[config.mk]
export PLATFORM = ihp-sg13g2
export DESIGN_NAME = stereo_channel_select
export DESIGN_NICKNAME = d
export VERILOG_FILES = /design/src/rtl/stereo_channel_select.sv
export SDC_FILE = /design/constraint.sdc
export NUM_CORES = 1
export LEC_CHECK = 0
export ABC_AREA = 0
export BUFFER_PORTS_ARGS = -buffer_cell sg13g2_buf_2
export CORE_MARGIN = 20
export CORE_UTILIZATION = 49
export CTS_BUF_LIST = sg13g2_buf_4 sg13g2_buf_8
export CTS_CLUSTER_SIZE = 4
export DETAILED_ROUTE_END_ITERATION = 10
export PLACE_DENSITY = 0.83
export REMOVE_ABC_BUFFERS = 1
export SYNTH_ARGS = -nofsm -noshare
export SYNTH_HDL_FRONTEND = slang
export SYNTH_SLANG_ARGS = --single-unit
[constraint.sdc]
create_clock -name clk -period 1 [get_ports clk]
set_input_delay 0.05 -clock clk [delete_from_list [all_inputs] [get_ports clk]]
set_output_delay 0.05 -clock clk [all_outputs]
set_load 0.02 [all_outputs]
[src/rtl/stereo_channel_select.sv]
// -----------------------------------------------------------------------------
// stereo_channel_select
//
// Routes one of NUM_CH packed input channels to a registered output stream.
// Channel switches are requested with sel_req/sel. A switch is taken up on
// the first in_valid after busy rises, so the sample that arrives together
// with a request still comes from the old channel.
//
// Optional feature, enabled by defining the macro STEREO_CHSEL_SOFT_MUTE_EN:
//   soft mute -- on a switch, MUTE_SAMPLES zero samples are emitted before
//   the new channel is routed, which hides the step between channels.
// With the macro undefined the MUTE state is unreachable and the switch
// completes on the first in_valid, which already carries the new channel.
// -----------------------------------------------------------------------------
module stereo_channel_select #(
  parameter int DATA_W       = 18,
  parameter int NUM_CH       = 2,
  parameter int MUTE_SAMPLES = 4,
  localparam int SEL_W       = $clog2(NUM_CH)
) (
  input  logic                     clk,
  input  logic                     rst_n,
  input  logic [NUM_CH*DATA_W-1:0] in_data,
  input  logic                     in_valid,
  input  logic [SEL_W-1:0]         sel,
  input  logic                     sel_req,
  output logic [DATA_W-1:0]        out_data,
  output logic                     out_valid,
  output logic [SEL_W-1:0]         active_sel,
  output logic                     busy,
  output logic                     sel_err
);

`ifdef STEREO_CHSEL_SOFT_MUTE_EN
  localparam bit C_SOFT_MUTE = 1'b1;
`else
  localparam bit C_SOFT_MUTE = 1'b0;
`endif

  // Number of channel slots addressable by a SEL_W-bit index.
  localparam int C_SLOTS = 2 ** SEL_W;

  // NUM_CH widened by one bit so that out-of-range selects compare cleanly.
  localparam logic [SEL_W:0] C_NUM_CH_EXT = (SEL_W + 1)'(NUM_CH);

  // Mute length as an 8-bit count (MUTE_SAMPLES is limited to 1..255).
  localparam logic [7:0] C_MUTE = 8'(MUTE_SAMPLES);

  typedef enum logic [0:0] {
    ST_PASS = 1'b0,
    ST_MUTE = 1'b1
  } state_t;

  // ---------------------------------------------------------------------------
  // State registers
  // ---------------------------------------------------------------------------
  state_t              r_state;
  logic [DATA_W-1:0]   r_out_data;
  logic                r_out_valid;
  logic [SEL_W-1:0]    r_active;
  logic                r_busy;
  logic [SEL_W-1:0]    r_pend;
  logic [7:0]          r_mute_cnt;
  logic                r_sel_err;

  // Next-state values
  state_t              w_state_nxt;
  logic [DATA_W-1:0]   w_out_data_nxt;
  logic                w_out_valid_nxt;
  logic [SEL_W-1:0]    w_active_nxt;
  logic                w_busy_nxt;
  logic [SEL_W-1:0]    w_pend_nxt;
  logic [7:0]          w_mute_cnt_nxt;
  logic                w_sel_err_nxt;
  logic                w_complete;

  // Request decode
  logic                w_sel_oor;
  logic                w_req_ignore;
  logic                w_req_load;

  // Unpacked channel view; slots beyond NUM_CH read as zero so that any
  // SEL_W-bit index is safe.
  logic [DATA_W-1:0]   w_ch [C_SLOTS];
  logic [DATA_W-1:0]   w_active_sample;
  logic [DATA_W-1:0]   w_pend_sample;

  genvar g;
  generate
    for (g = 0; g < C_SLOTS; g++) begin : g_slot
      if (g < NUM_CH) begin : g_used
        assign w_ch[g] = in_data[g*DATA_W +: DATA_W];
      end else begin : g_pad
        assign w_ch[g] = '0;
      end
    end
  endgenerate

  assign w_active_sample = w_ch[r_active];
  assign w_pend_sample   = w_ch[r_pend];

  // Classify the incoming switch request: out of range, redundant, or to be loaded.
  always_comb begin
    w_sel_oor    = ({1'b0, sel} >= C_NUM_CH_EXT);
    w_req_ignore = (r_state == ST_PASS) && !r_busy && (sel == r_active);
    if (sel_req && !w_sel_oor && !w_req_ignore) begin
      w_req_load = 1'b1;
    end else begin
      w_req_load = 1'b0;
    end
  end

  // Datapath and FSM next-state: routing, zero insertion and switch completion.
  always_comb begin
    w_state_nxt     = r_state;
    w_out_data_nxt  = r_out_data;
    w_out_valid_nxt = in_valid;
    w_mute_cnt_nxt  = r_mute_cnt;
    w_complete      = 1'b0;

    case (r_state)
      ST_PASS: begin
        if (in_valid) begin
          if (r_busy) begin
            if (C_SOFT_MUTE) begin
              // First zero of the gap is emitted on the entering sample.
              w_out_data_nxt = '0;
              if (C_MUTE == 8'd1) begin
                w_complete = 1'b1;
              end else begin
                w_state_nxt    = ST_MUTE;
                w_mute_cnt_nxt = 8'd1;
              end
            end else begin
              // Without soft mute the new channel is routed immediately.
              w_out_data_nxt = w_pend_sample;
              w_complete     = 1'b1;
            end
          end else begin
            w_out_data_nxt = w_active_sample;
          end
        end else begin
          w_out_data_nxt = r_out_data;
        end
      end

      ST_MUTE: begin
        if (in_valid) begin
          w_out_data_nxt = '0;
          if (r_mute_cnt >= (C_MUTE - 8'd1)) begin
            // This edge registers the last zero of the gap.
            w_complete     = 1'b1;
            w_state_nxt    = ST_PASS;
            w_mute_cnt_nxt = 8'd0;
          end else begin
            w_mute_cnt_nxt = r_mute_cnt + 8'd1;
          end
        end else begin
          w_out_data_nxt = r_out_data;
        end
      end

      default: begin
        w_state_nxt    = ST_PASS;
        w_mute_cnt_nxt = 8'd0;
      end
    endcase
  end

  // Switch bookkeeping: completion commits the pending channel, then a new
  // accepted request (re)arms busy with the latest pending value.
  always_comb begin
    w_active_nxt  = r_active;
    w_busy_nxt    = r_busy;
    w_pend_nxt    = r_pend;
    w_sel_err_nxt = sel_req && w_sel_oor;

    if (w_complete) begin
      w_active_nxt = r_pend;
      w_busy_nxt   = 1'b0;
    end else begin
      w_active_nxt = r_active;
    end

    if (w_req_load) begin
      w_pend_nxt = sel;
      w_busy_nxt = 1'b1;
    end else begin
      w_pend_nxt = r_pend;
    end
  end

  // State register with asynchronous active-low reset.
  always_ff @(posedge clk or negedge rst_n) begin
    if (!rst_n) begin
      r_state     <= ST_PASS;
      r_out_data  <= '0;
      r_out_valid <= 1'b0;
      r_active    <= '0;
      r_busy      <= 1'b0;
      r_pend      <= '0;
      r_mute_cnt  <= 8'd0;
      r_sel_err   <= 1'b0;
    end else begin
      r_state     <= w_state_nxt;
      r_out_data  <= w_out_data_nxt;
      r_out_valid <= w_out_valid_nxt;
      r_active    <= w_active_nxt;
      r_busy      <= w_busy_nxt;
      r_pend      <= w_pend_nxt;
      r_mute_cnt  <= w_mute_cnt_nxt;
      r_sel_err   <= w_sel_err_nxt;
    end
  end

  assign out_data   = r_out_data;
  assign out_valid  = r_out_valid;
  assign active_sel = r_active;
  assign busy       = r_busy;
  assign sel_err    = r_sel_err;

endmodule
# Yosys cells after proc, flatten, opt, wreduce, memory -nomap -nowiden
# Cells that the tools add are included.
# word_totals
ff_bits,31
latchBits,0
mem_bits_rw,0
mem_bits_ro,0
inputBits,41
elab_cells,47
memories,0
# classes
add_sub_neg,1
n_mul,0
div,0
n_lt_le_gt_ge,3
n_eq_ne,3
shifts,0
n_mux,22
bitwise,3
n_reduce_logical,8
# ops
cell,count
18-bit two-way mux,9
18-bit one-hot mux with 2 select lines,1
1-bit two-way mux,10
"8-bit by 1-bit adder with 8-bit output, second input constant",1
"8-bit by 2-bit >= comparator with 1-bit output, second input constant",1
8-bit two-way mux,1
"2-bit >= comparator, second input constant",2
"2-bit != test, second input constant",2
1-bit inverter with 2-bit output,2
2-bit AND reduction,2
1-bit logical AND,3
1-bit logical NOT,2
1-bit one-hot mux with 2 select lines,1
2-bit nonzero test,1
1-bit equality test,1
1-bit inverter,1

# Depth between registers and ports, before layout
# Gate-level depths: netlist (run 1).
# depth
word_depth,7
depth_mapped,5
ltp_nobuf,3

# Worst setup path before layout (run 1)
# OpenSTA, ideal clock, no wires.
# synth_timing
kind,reg2reg
from,register r_busy (netlist: busy)
to,register r_out_data[10] (netlist: out_data[10])
setup_ns,0.119
t_arrival_ns,0.867
required_ns,0.881
slack_ns,0.014
stages_incl_launch_ff,6
synth_period_minus_slack_ns,0.986
path_cell_list,dfrbpq_1 -> mux2_1 -> buf_8 -> buf_16 -> mux2_1 -> a21o_1
# synth_between
elab_chain_len,3
# synth_rtl
element,line,source
from (decl),61,logic r_busy;
from (signal assigned),209,r_busy <= w_busy_nxt;
18-bit two-way mux,124,if (r_busy) begin
18-bit two-way mux,123,if (in_valid) begin
18-bit one-hot mux with 2 select lines,121,case (r_state)
to (signal assigned),206,r_out_data <= w_out_data_nxt;
to (decl),58,logic [DATA_W-1:0] r_out_data;
# No other way between the ends. The select of a mux whose other input is x is not followed.
# A chain may end at the register's enable or synchronous reset.

# Worst setup path in the final report (run 1)
# layout_timing
from,register r_pend
to,register r_out_data[14] (netlist: out_data[14])
# layout_between
elab_chain_len,7
# layout_rtl
element,line,source
from (decl),62,logic [SEL_W-1:0] r_pend;
from (signal assigned),210,r_pend <= w_pend_nxt;
1-bit inverter with 2-bit output (not written as such),100,assign w_pend_sample = w_ch[r_pend];
18-bit two-way mux (not written as such) (3 in series),100,
18-bit two-way mux,124,
18-bit two-way mux,123,
18-bit one-hot mux with 2 select lines,121,
# No other way between the ends. The select of a mux whose other input is x is not followed.

==> impl_metrics.tcl, run 1 <==
set metrics [dict create \
    outcome "completed" \
    netlist_area_mm2 0.00236 \
    grt_overflow 0 \
    first_pass_iters 4 \
    synth_comb_area_leader "multiplexers" \
    layout-drive-gt1-share_pct 40.7 \
    syn_inst 113 \
    hpwl_um 4610 \
    cp_max_fo 5 \
    yosys_warnings 1 \
    cp.arrival_ps 1020 \
    yosys.cell_types.count 22 \
    clkTransAtPathRegs_ps 50 \
    cts_buffers 5 \
    clock-sinks 25 \
    finalHoldViolCount 0 \
    avgViaCountPerCell 5.67 \
    fin_nets 229 \
    cell_internal_pwr_mw 2.61 \
    yosysSeqAreaShare_pct 52.0 \
    synthSimpleGateAreaFrac_pct 11.9 \
    tightest_slew_ps 231 \
    core_mm2 0.00444 \
    drc 0 \
    cpPeakStageDelay_ps 220 \
    min_path_type "input port to asynchronous set/reset pin" \
    die-area_mm2 0.0120 \
    startpoint "r_pend" \
    slew_violations 0 \
    pwr-share-clk_pct 12.3 \
    setup_viol 0 \
    synth_area_leader_cell "dfrbpq_1" \
    p_leak_nw 108 \
    avgSynthCellArea_um2 20.8 \
    route.metal4.wl_um 47 \
    rows 17 \
    top_level_ports 63 \
    num_vias 1071 \
    track_usage_pct 6.63 \
    fp.dieW_um 109 \
    final_cells 189 \
    metal2_length_um 3190 \
    antenna_found_initial 0 \
    tap_cells 0 \
    fmax_ghz 1.08 \
    finalClockSkew_ps 9.40 \
    drtIter0Drc 67 \
    ir_drop_uv 6540 \
    critical_path_class "flip-flop to flip-flop" \
    worstSetupStartpointType "flip-flop" \
    cts_tree "done" \
    ant_nets 0 \
    drv_fanout 0 \
    synth.area.mux_share_pct 16.0 \
    grt_pass1_wl_um 8450 \
    cts.htree.levels 2 \
    postCtsSetupBuffers 0 \
    rsz0062_at_grt "no" \
    tns_ps 0 \
    switching_share_pct 24.7 \
    placedCellCount 181 \
    wire_per_inst_um 29.2 \
    synth_compound_area_share_pct 11.9 \
    slowest_stage "dfrbpq_1" \
    synth_area_leaders "dfrbpq_1 (52%), a21o_1 (9.7%), mux2_1 (9.2%)" \
    place_area_mm2 0.00288 \
    whs_ps 50.4 \
    synth-xor-area-share_pct 1.85 \
    grt_max_degree 9 \
    dieHeight_um 109 \
    utilization_pct 67.2 \
    synth_seq_cells 25 \
    worst-path-buf-inv 1 \
    seqPwrFrac_pct 51.2 \
    worstSkewPairLatency_ps 200 \
    cap_violations 0 \
    slew_headroom_pct 90.8 \
    cts-root-buf "buf_4" \
    r2r-start "r_pend" \
    synth_top_area_share_pct 52.0 \
    power_frac_comb_pct 36.5 \
    metal3WireLength_um 2280 \
    min_period_over_period_pct 92.6 \
    final_cell_mix "buf_2 (62), dfrbpq_1 (25), nor2b_1 (21)" \
    crit_cells 4 \
    powerDensity_mw_per_mm2 1160 \
    cts_buffer_depth 2 \
    finalInstanceArea_mm2 0.00298 \
    antennaDiodeCount 0 \
    p_sw_mw 0.857 \
    routabilityCongestion 0.591 \
    worst_path_most_repeated_cell "mux2_2" \
    cp_cell_sequence "mux2_2, buf_1, mux2_2, a21o_1" \
    initial_utilization_pct 53.0 \
    grt_pass1_vias 1178 \
    cp.required_ps 1090 \
    crit_family "multiplexers" \
    final_common_cell "buf_2" \
    period_needed_ps 926 \
    portBuffers 61 \
    routed_wl_um 5520 \
    area_growth_pct 26.7 \
    r2r_cells 4 \
    cp-end-kind "flip-flop" \
]
sequential cells by signal (all words and copies together), names as in the netlist:
register	flops
active_sel	1
busy	1
out_valid	1
r_mute_cnt	2
out_data	18
r_pend	1
r_state	1
power by group through the flow:
stage	Combinational, mW	Clock [mW]	Sequential [mW]
floorplan	0.661	0	1.93
global placement	1.20	0	1.78
detailed placement	1.25	0	1.80
CTS	1.26	0.430	1.78
global route	1.36	0.458	1.80
finish	1.27	0.427	1.78
Yosys cell counts:
library cell	count
and2_1	1
dlygate4sd2_1	1
nor3_1	1
nand2_1	3
buf_16	1
buf_4	2
or2_1	1
nand2b_1	1
a221oi_1	1
mux2_1	12
nor2_1	2
o21ai_1	1
a21o_1	18
tielo	1
a21oi_1	3
dfrbpq_1	25
buf_1	4
xnor2_1	3
nor2b_1	21
buf_8	1
mux2_2	8
nand3_1	2
metal layers:
layer	track usage (%)	vias up	share of wire [%]
Metal4	0	0	0.85
Metal1	-	552	-
Metal5	0	-	0
Metal2	18.3	507	58
Metal3	9.43	12	41
timing repair:
action	CTS	global route
setup endpoints to repair	0	12
resized for setup	0	3
hold buffers	0	0
worst reg2reg max path, stage delays in order (launching register included):
cell,delay [ps]
dfrbpq_1,220
mux2_2,160
buf_1,120
mux2_2,200
a21o_1,130
final cells by class:
| type | instances | area [µm²] |
|---|---|---|
| fill | 229 | 1460 |
| clock buffer | 5 | 72.6 |
| sequential | 25 | 1220 |
| timing repair buffer | 77 | 679 |
| clock inverter | 3 | 16.3 |
| tie | 1 | 7.26 |
| multi-input combinational | 78 | 983 |
path summary, 6_finish.rpt:
check,to,slack (ps)
worst max-delay path,out_data[14],70
worst min-delay path,out_data[8],50
worst max register to register,out_data[14],70
worst min register to register,r_mute_cnt[1],300
max in group asynchronous,out_data[5],650
min in group clk,r_pend,70
through the flow:
step           power (mW)  worst slack (ps)
2_1_floorplan        2.59              -131
3_3_place_gp         2.99              42.8
3_5_place_dp         3.05              1.33
4_1_cts              3.47             0.798
5_1_grt              3.62              30.6
6_report             3.47              74.1
cell families after synthesis:
kind of cell,count (synthesis)
other cells,1
simple gates,32
flops,25
buf+inv,9
compound gates,23
xor+xnor,3
mux,20
Note: power is estimated with default switching activity, not from simulation.
==> inputs of run 2 (changes only) <==
--- a/config.mk
+++ b/config.mk
@@ -12,6 +12,7 @@
 export CTS_BUF_LIST = sg13g2_buf_4 sg13g2_buf_8
 export CTS_CLUSTER_SIZE = 4
 export DETAILED_ROUTE_END_ITERATION = 10
+export MAX_ROUTING_LAYER = Metal4
 export PLACE_DENSITY = 0.83
 export REMOVE_ABC_BUFFERS = 1
 export SYNTH_ARGS = -nofsm -noshare
==> impl_metrics.tcl, run 2 (synthesis gave the netlist of run 1 again) <==
set metrics [dict create \
    outcome "completed" \
    cts.htree.levels 2 \
    finalHoldViolCount 0 \
    total_power_mw 3.47 \
    min_period_over_period_pct 92.5 \
    layout-drive-gt1-share_pct 40.7 \
    cap_violations 0 \
    metal2_length_um 3180 \
    cts_buffer_depth 2 \
    ir_drop_uv 6580 \
    cp_max_fo 5 \
    clock-sinks 25 \
    slew_violations 0 \
    slew_headroom_pct 90.8 \
    finalClockSkew_ps 8.49 \
    fin_nets 229 \
    portBuffers 61 \
    grt_pass1_vias 1186 \
    track_usage_pct 9.27 \
    cp_cell_sequence "mux2_2, buf_1, mux2_2, a21o_1" \
    routed_wl_um 5530 \
    seqPwrFrac_pct 51.2 \
    metal3WireLength_um 2290 \
    drc 0 \
    setup_viol 0 \
    fin_ws_ps 74.6 \
    clkTransAtPathRegs_ps 50 \
    tap_cells 0 \
    cts_tree "done" \
    final_cells 189 \
    utilization_pct 67.2 \
    grt_overflow 0 \
    cts-root-buf "buf_4" \
    top_layer "Metal4" \
    final_cell_mix "buf_2 (62), dfrbpq_1 (25), nor2b_1 (21)" \
    antennaDiodeCount 0 \
    placedCellCount 181 \
    switching_share_pct 24.8 \
    grt_pass1_wl_um 8470 \
    hpwl_um 4610 \
    worst_path_most_repeated_cell "mux2_2" \
    critical_path_class "flip-flop to flip-flop" \
    cpPeakStageDelay_ps 220 \
    rows 17 \
    dieHeight_um 109 \
    p_sw_mw 0.860 \
    first_pass_iters 4 \
    core_mm2 0.00444 \
    cts_buffers 5 \
    antenna_found_initial 0 \
    largest_reg_flops 18 \
    period_needed_ps 925 \
    ant_nets 0 \
    fp.dieW_um 109 \
    area_growth_pct 26.7 \
    cp.arrival_ps 1020 \
    worstSetupStartpointType "flip-flop" \
    route.metal4.wl_um 66 \
    cell_internal_pwr_mw 2.61 \
    dp_slack_ps 1.33 \
    power_frac_comb_pct 36.6 \
    final_common_cell "buf_2" \
    initial_utilization_pct 53.0 \
    rrSetupSlack_ps 70 \
    cp-end-kind "flip-flop" \
    fill_cells 229 \
    worstSkewPairLatency_ps 200 \
    drv_fanout 0 \
    num_vias 1062 \
    rsz0062_at_grt "no" \
    min_path_type "input port to asynchronous set/reset pin" \
    worst-path-buf-inv 1 \
    crit_family "multiplexers" \
    grt_max_degree 9 \
    fmax_ghz 1.08 \
    tightest_slew_ps 231 \
    routabilityCongestion 0.741 \
    holdBufCountCts 0 \
    powerDensity_mw_per_mm2 1160 \
    postCtsSetupBuffers 0 \
    p_leak_nw 108 \
    top_level_ports 63 \
    cp.required_ps 1090 \
    pwr-share-clk_pct 12.3 \
    slowest_stage "dfrbpq_1" \
    wire_per_inst_um 29.3 \
    post_cts_resize_count 0 \
    drtIter0Drc 62 \
    avgViaCountPerCell 5.62 \
    die-area_mm2 0.0120 \
]
==> run 2: cell counts in the layout (fill, tap and decap cells not counted) <==
Identical to the previous run, type by type.
==> run 2: through the flow <==
stage                     area (µm²)  hold WS (ps)  setup TNS, ps
after global placement          2880           248              0
after floorplan                 2210          82.2          -2140
after global routing            2980          40.4              0
after detailed placement        2880           256              0
after CTS                       2970          47.9              0
final                           2980          49.4              0
==> run 2: layout make-up <==
class | instances | area (µm²) | share of cell area, %
multi-input combinational | 78 | 983 | 33.0
clock buffer | 5 | 72.6 | 2.43
tie | 1 | 7.26 | 0.243
timing repair buffer | 77 | 679 | 22.7
sequential | 25 | 1220 | 41.1
clock inverter | 3 | 16.3 | 0.547
==> run 2: routing by layer <==
layer,global-route usage (%),up-vias
Metal1,-,553
Metal2,18.3,496
Metal3,9.43,13
Metal4,0,0
Metal5,-,-
==> run 2: worst paths after layout <==
check                      depth (start not counted)           from       endpoint
hold / removal                                     1          rst_n    out_data[8]
max in group asynchronous                          2          rst_n    out_data[5]
setup / recovery                                   4         r_pend   out_data[14]
hold reg to reg                                    1  r_mute_cnt[1]  r_mute_cnt[1]
setup reg to reg                                   4         r_pend   out_data[14]
min in group clk                                   3            sel         r_pend
==> run 2: power groups by stage <==
stage	sequential (mW)	clock [mW]	combinational, mW
6_report	1.78	0.426	1.27
5_1_grt	1.80	0.458	1.36
4_1_cts	1.78	0.430	1.26
3_5_place_dp	1.80	0	1.25
3_3_place_gp	1.78	0	1.20
2_1_floorplan	1.93	0	0.661
==> inputs of run 3 (changes only) <==
--- a/config.mk
+++ b/config.mk
@@ -5,15 +5,15 @@
 export SDC_FILE = /design/constraint.sdc
 export NUM_CORES = 1
 export LEC_CHECK = 0
-export ABC_AREA = 0
+export ABC_AREA = 1
 export BUFFER_PORTS_ARGS = -buffer_cell sg13g2_buf_2
 export CORE_MARGIN = 20
-export CORE_UTILIZATION = 49
+export CORE_UTILIZATION = 48
 export CTS_BUF_LIST = sg13g2_buf_4 sg13g2_buf_8
 export CTS_CLUSTER_SIZE = 4
 export DETAILED_ROUTE_END_ITERATION = 10
 export MAX_ROUTING_LAYER = Metal4
-export PLACE_DENSITY = 0.83
+export PLACE_DENSITY = 0.79
 export REMOVE_ABC_BUFFERS = 1
 export SYNTH_ARGS = -nofsm -noshare
 export SYNTH_HDL_FRONTEND = slang
==> constraint.sdc (replaced) <==
create_clock -name clk -period 0.8 [get_ports clk]
set_input_delay 0.04 -clock clk [delete_from_list [all_inputs] [get_ports clk]]
set_output_delay 0.04 -clock clk [all_outputs]
set_load 0.02 [all_outputs]
==> impl_metrics.tcl, run 3 <==
set metrics [dict create \
    synth_commonest_cells "nand2_1 (170), dfrbpq_1 (25), inv_1 (22), nand3_1 (22), nand2b_1 (18)" \
    fin_nets 414 \
    avgViaCountPerCell 5.15 \
    portBuffers 61 \
    routabilityCongestion 0.648 \
    grt_pass1_wl_um 11700 \
    grt_overflow 0 \
    cp.required_ps 890 \
    powerDensity_mw_per_mm2 1070 \
    cp_cell_sequence "buf_2, nand2_1, nand2_1, nand2_1, nand2_1, nand2_1, nand2_1" \
    power_frac_comb_pct 38.9 \
    yosysSeqAreaShare_pct 37.6 \
    yosys_warnings 1 \
    track_usage_pct 9.90 \
    cts-root-buf "buf_4" \
    critical_path_class "flip-flop to flip-flop" \
    rsz0062_at_grt "yes" \
    cts_tree "done" \
    cp_max_fo 7 \
    grt_max_degree 9 \
    worst-path-buf-inv 1 \
    place_area_mm2 0.00399 \
    final_cell_mix "nand2_1 (170), buf_2 (64), inv_1 (25)" \
    ir_drop_uv 15100 \
    min_period_over_period_pct 108 \
    metal3WireLength_um 3240 \
    top_level_ports 63 \
    p_sw_mw 1.34 \
    fmax_ghz 1.15 \
    antennaDiodeCount 0 \
    drv_fanout 0 \
    fin_ws_ps -66.4 \
    cpPeakStageDelay_ps 230 \
    utilization_pct 63.7 \
    clock-sinks 25 \
    synthFlopType "dfrbpq_1" \
    seqPwrFrac_pct 48.8 \
    synth.most_common_cell "nand2_1" \
    initial_utilization_pct 50.0 \
    tightest_slew_ps 186 \
    synth_top_area_share_pct 37.9 \
    finalClockSkew_ps 6.13 \
    finalHoldViolCount 0 \
    wire_per_inst_um 20.2 \
    synth_seq_cells 25 \
    clkTransAtPathRegs_ps 50 \
    cap_violations 0 \
    ant_nets 0 \
    worstSkewPairLatency_ps 200 \
    pwr-share-clk_pct 12.3 \
    outcome "complete, but fails checks" \
    syn_inst 284 \
    slew_violations 0 \
    slew_headroom_pct 92.6 \
    tap_cells 0 \
    crit_family "simple AND/OR/NAND/NOR gates" \
    synth_area_leaders "nand2_1 (38%), dfrbpq_1 (38%), nand3_1 (6.1%)" \
    cell_internal_pwr_mw 3.08 \
    hpwl_um 5960 \
    drc 0 \
    grt_pass1_vias 1919 \
    drtIter0Drc 100 \
    area_growth_pct 27.5 \
    finalInstanceArea_mm2 0.00415 \
    period_needed_ps 866 \
    metal2_length_um 4050 \
    num_vias 1926 \
    p_leak_nw 171 \
    violations "setup timing" \
    netlist_area_mm2 0.00326 \
    die-area_mm2 0.0150 \
    dieHeight_um 122 \
    cts.htree.levels 2 \
    min_path_type "input port to flip-flop" \
    switching_share_pct 30.4 \
    cp-end-kind "flip-flop" \
    cp.arrival_ps 960 \
    layout-drive-gt1-share_pct 23.8 \
    yosys.cell_types.count 19 \
    worst_path_most_repeated_cell "nand2_1" \
    avgSynthCellArea_um2 11.5 \
    first_pass_iters 4 \
    fp.dieW_um 122 \
    cts_buffers 5 \
    core_mm2 0.00652 \
    slowest_stage "dfrbpq_2" \
    whs_ps 35.0 \
    final_common_cell "nand2_1" \
    largest_reg_flops 18 \
    route.metal4.wl_um 268 \
    worstSetupStartpointType "flip-flop" \
    synth_area_leader_cell "nand2_1" \
    rows 21 \
    routed_wl_um 7560 \
    setup_viol 6 \
    cts_buffer_depth 2 \
    antenna_found_initial 0 \
]
## run 3: cell count changes after synthesis, sizes merged, moves of 2 or more
cell    delta
buf        +6
mux2      -20
nor2b     -20
nand2b    +17
nand2    +167
inv       +25
xnor2      -2
a21o      -17
nand3     +20
## run 3: path summary, 6_finish.rpt
path,start,end,slack (ps),cells past startpoint
max in group asynchronous,rst_n,out_data[12],470,2
hold reg to reg,out_data[8],out_data[8],290,2
min in group asynchronous,rst_n,busy,80,1
hold / removal,sel_req,r_pend,40,3
setup reg to reg,active_sel,out_data[2],-70,7
setup / recovery,active_sel,out_data[2],-70,7
## run 3: timing repair
item | 4_1_cts | 5_1_grt
gates resized for setup | 5 | 2
setup endpoints to repair | 17 | 20
setup buffers | 2 | 1
pin swaps | 9 | 10
endpoints found under the hold margin | 1 | 0
hold buffers | 1 | 0
## run 3: cells by family (layout without fill, tap and decap cells)
kind of cell / count (synthesis) / count (layout) / synth area share [%]
DFF: 25 / 25 / 37.6
other: 1 / 1 / 0.223
buffers and inverters: 39 / 129 / 10.3
xor gates and xnor gates: 1 / 1 / 0.446
AOI/OAI and AO/OA: 4 / 4 / 1.23
and+or+nand+nor: 214 / 214 / 50.2
## run 3: stage by stage
stage	setup TNS [ps]	worst slack, ps	total power [mW]	cells
6_report	-84.5	-66.4	4.42	374
5_1_grt	-1180	-109	4.69	374
4_1_cts	-3.38	-1.60	4.38	373
3_5_place_dp	-251	-26.7	3.81	362
3_3_place_gp	0	0.860	3.78	362
2_1_floorplan	-3700	-211	3.01	270
## run 3: cell type report
class | instances | area (µm²)
timing repair buffer | 96 | 989
fill | 368 | 2360
sequential | 25 | 1230
inverter | 25 | 149
clock buffer | 5 | 72.6
multi-input combinational | 219 | 1690
tie | 1 | 7.26
clock inverter | 3 | 16.3
## run 3: worst reg2reg max path, stage by stage (launching register included)
cell      delay [ps]
dfrbpq_2         230
buf_2            140
nand2_1           80
nand2_1           60
nand2_1           70
nand2_1           70
nand2_1           70
nand2_1           40
## run 3: power groups by stage
stage	clock, mW	combinational [mW]	sequential [mW]
detailed placement	0	1.65	2.16
finish	0.544	1.72	2.16
floorplan	0	0.643	2.37
global route	0.594	1.91	2.18
CTS	0.545	1.68	2.16
global placement	0	1.62	2.16
## run 3: routing by layer
layer | part of all wire [%] | global-route usage (%) | vias up
Metal1 | - | - | 1046
Metal2 | 54 | 18.7 | 828
Metal3 | 43 | 10.7 | 52
Metal4 | 3.5 | 0 | 0
Metal5 | 0 | - | -
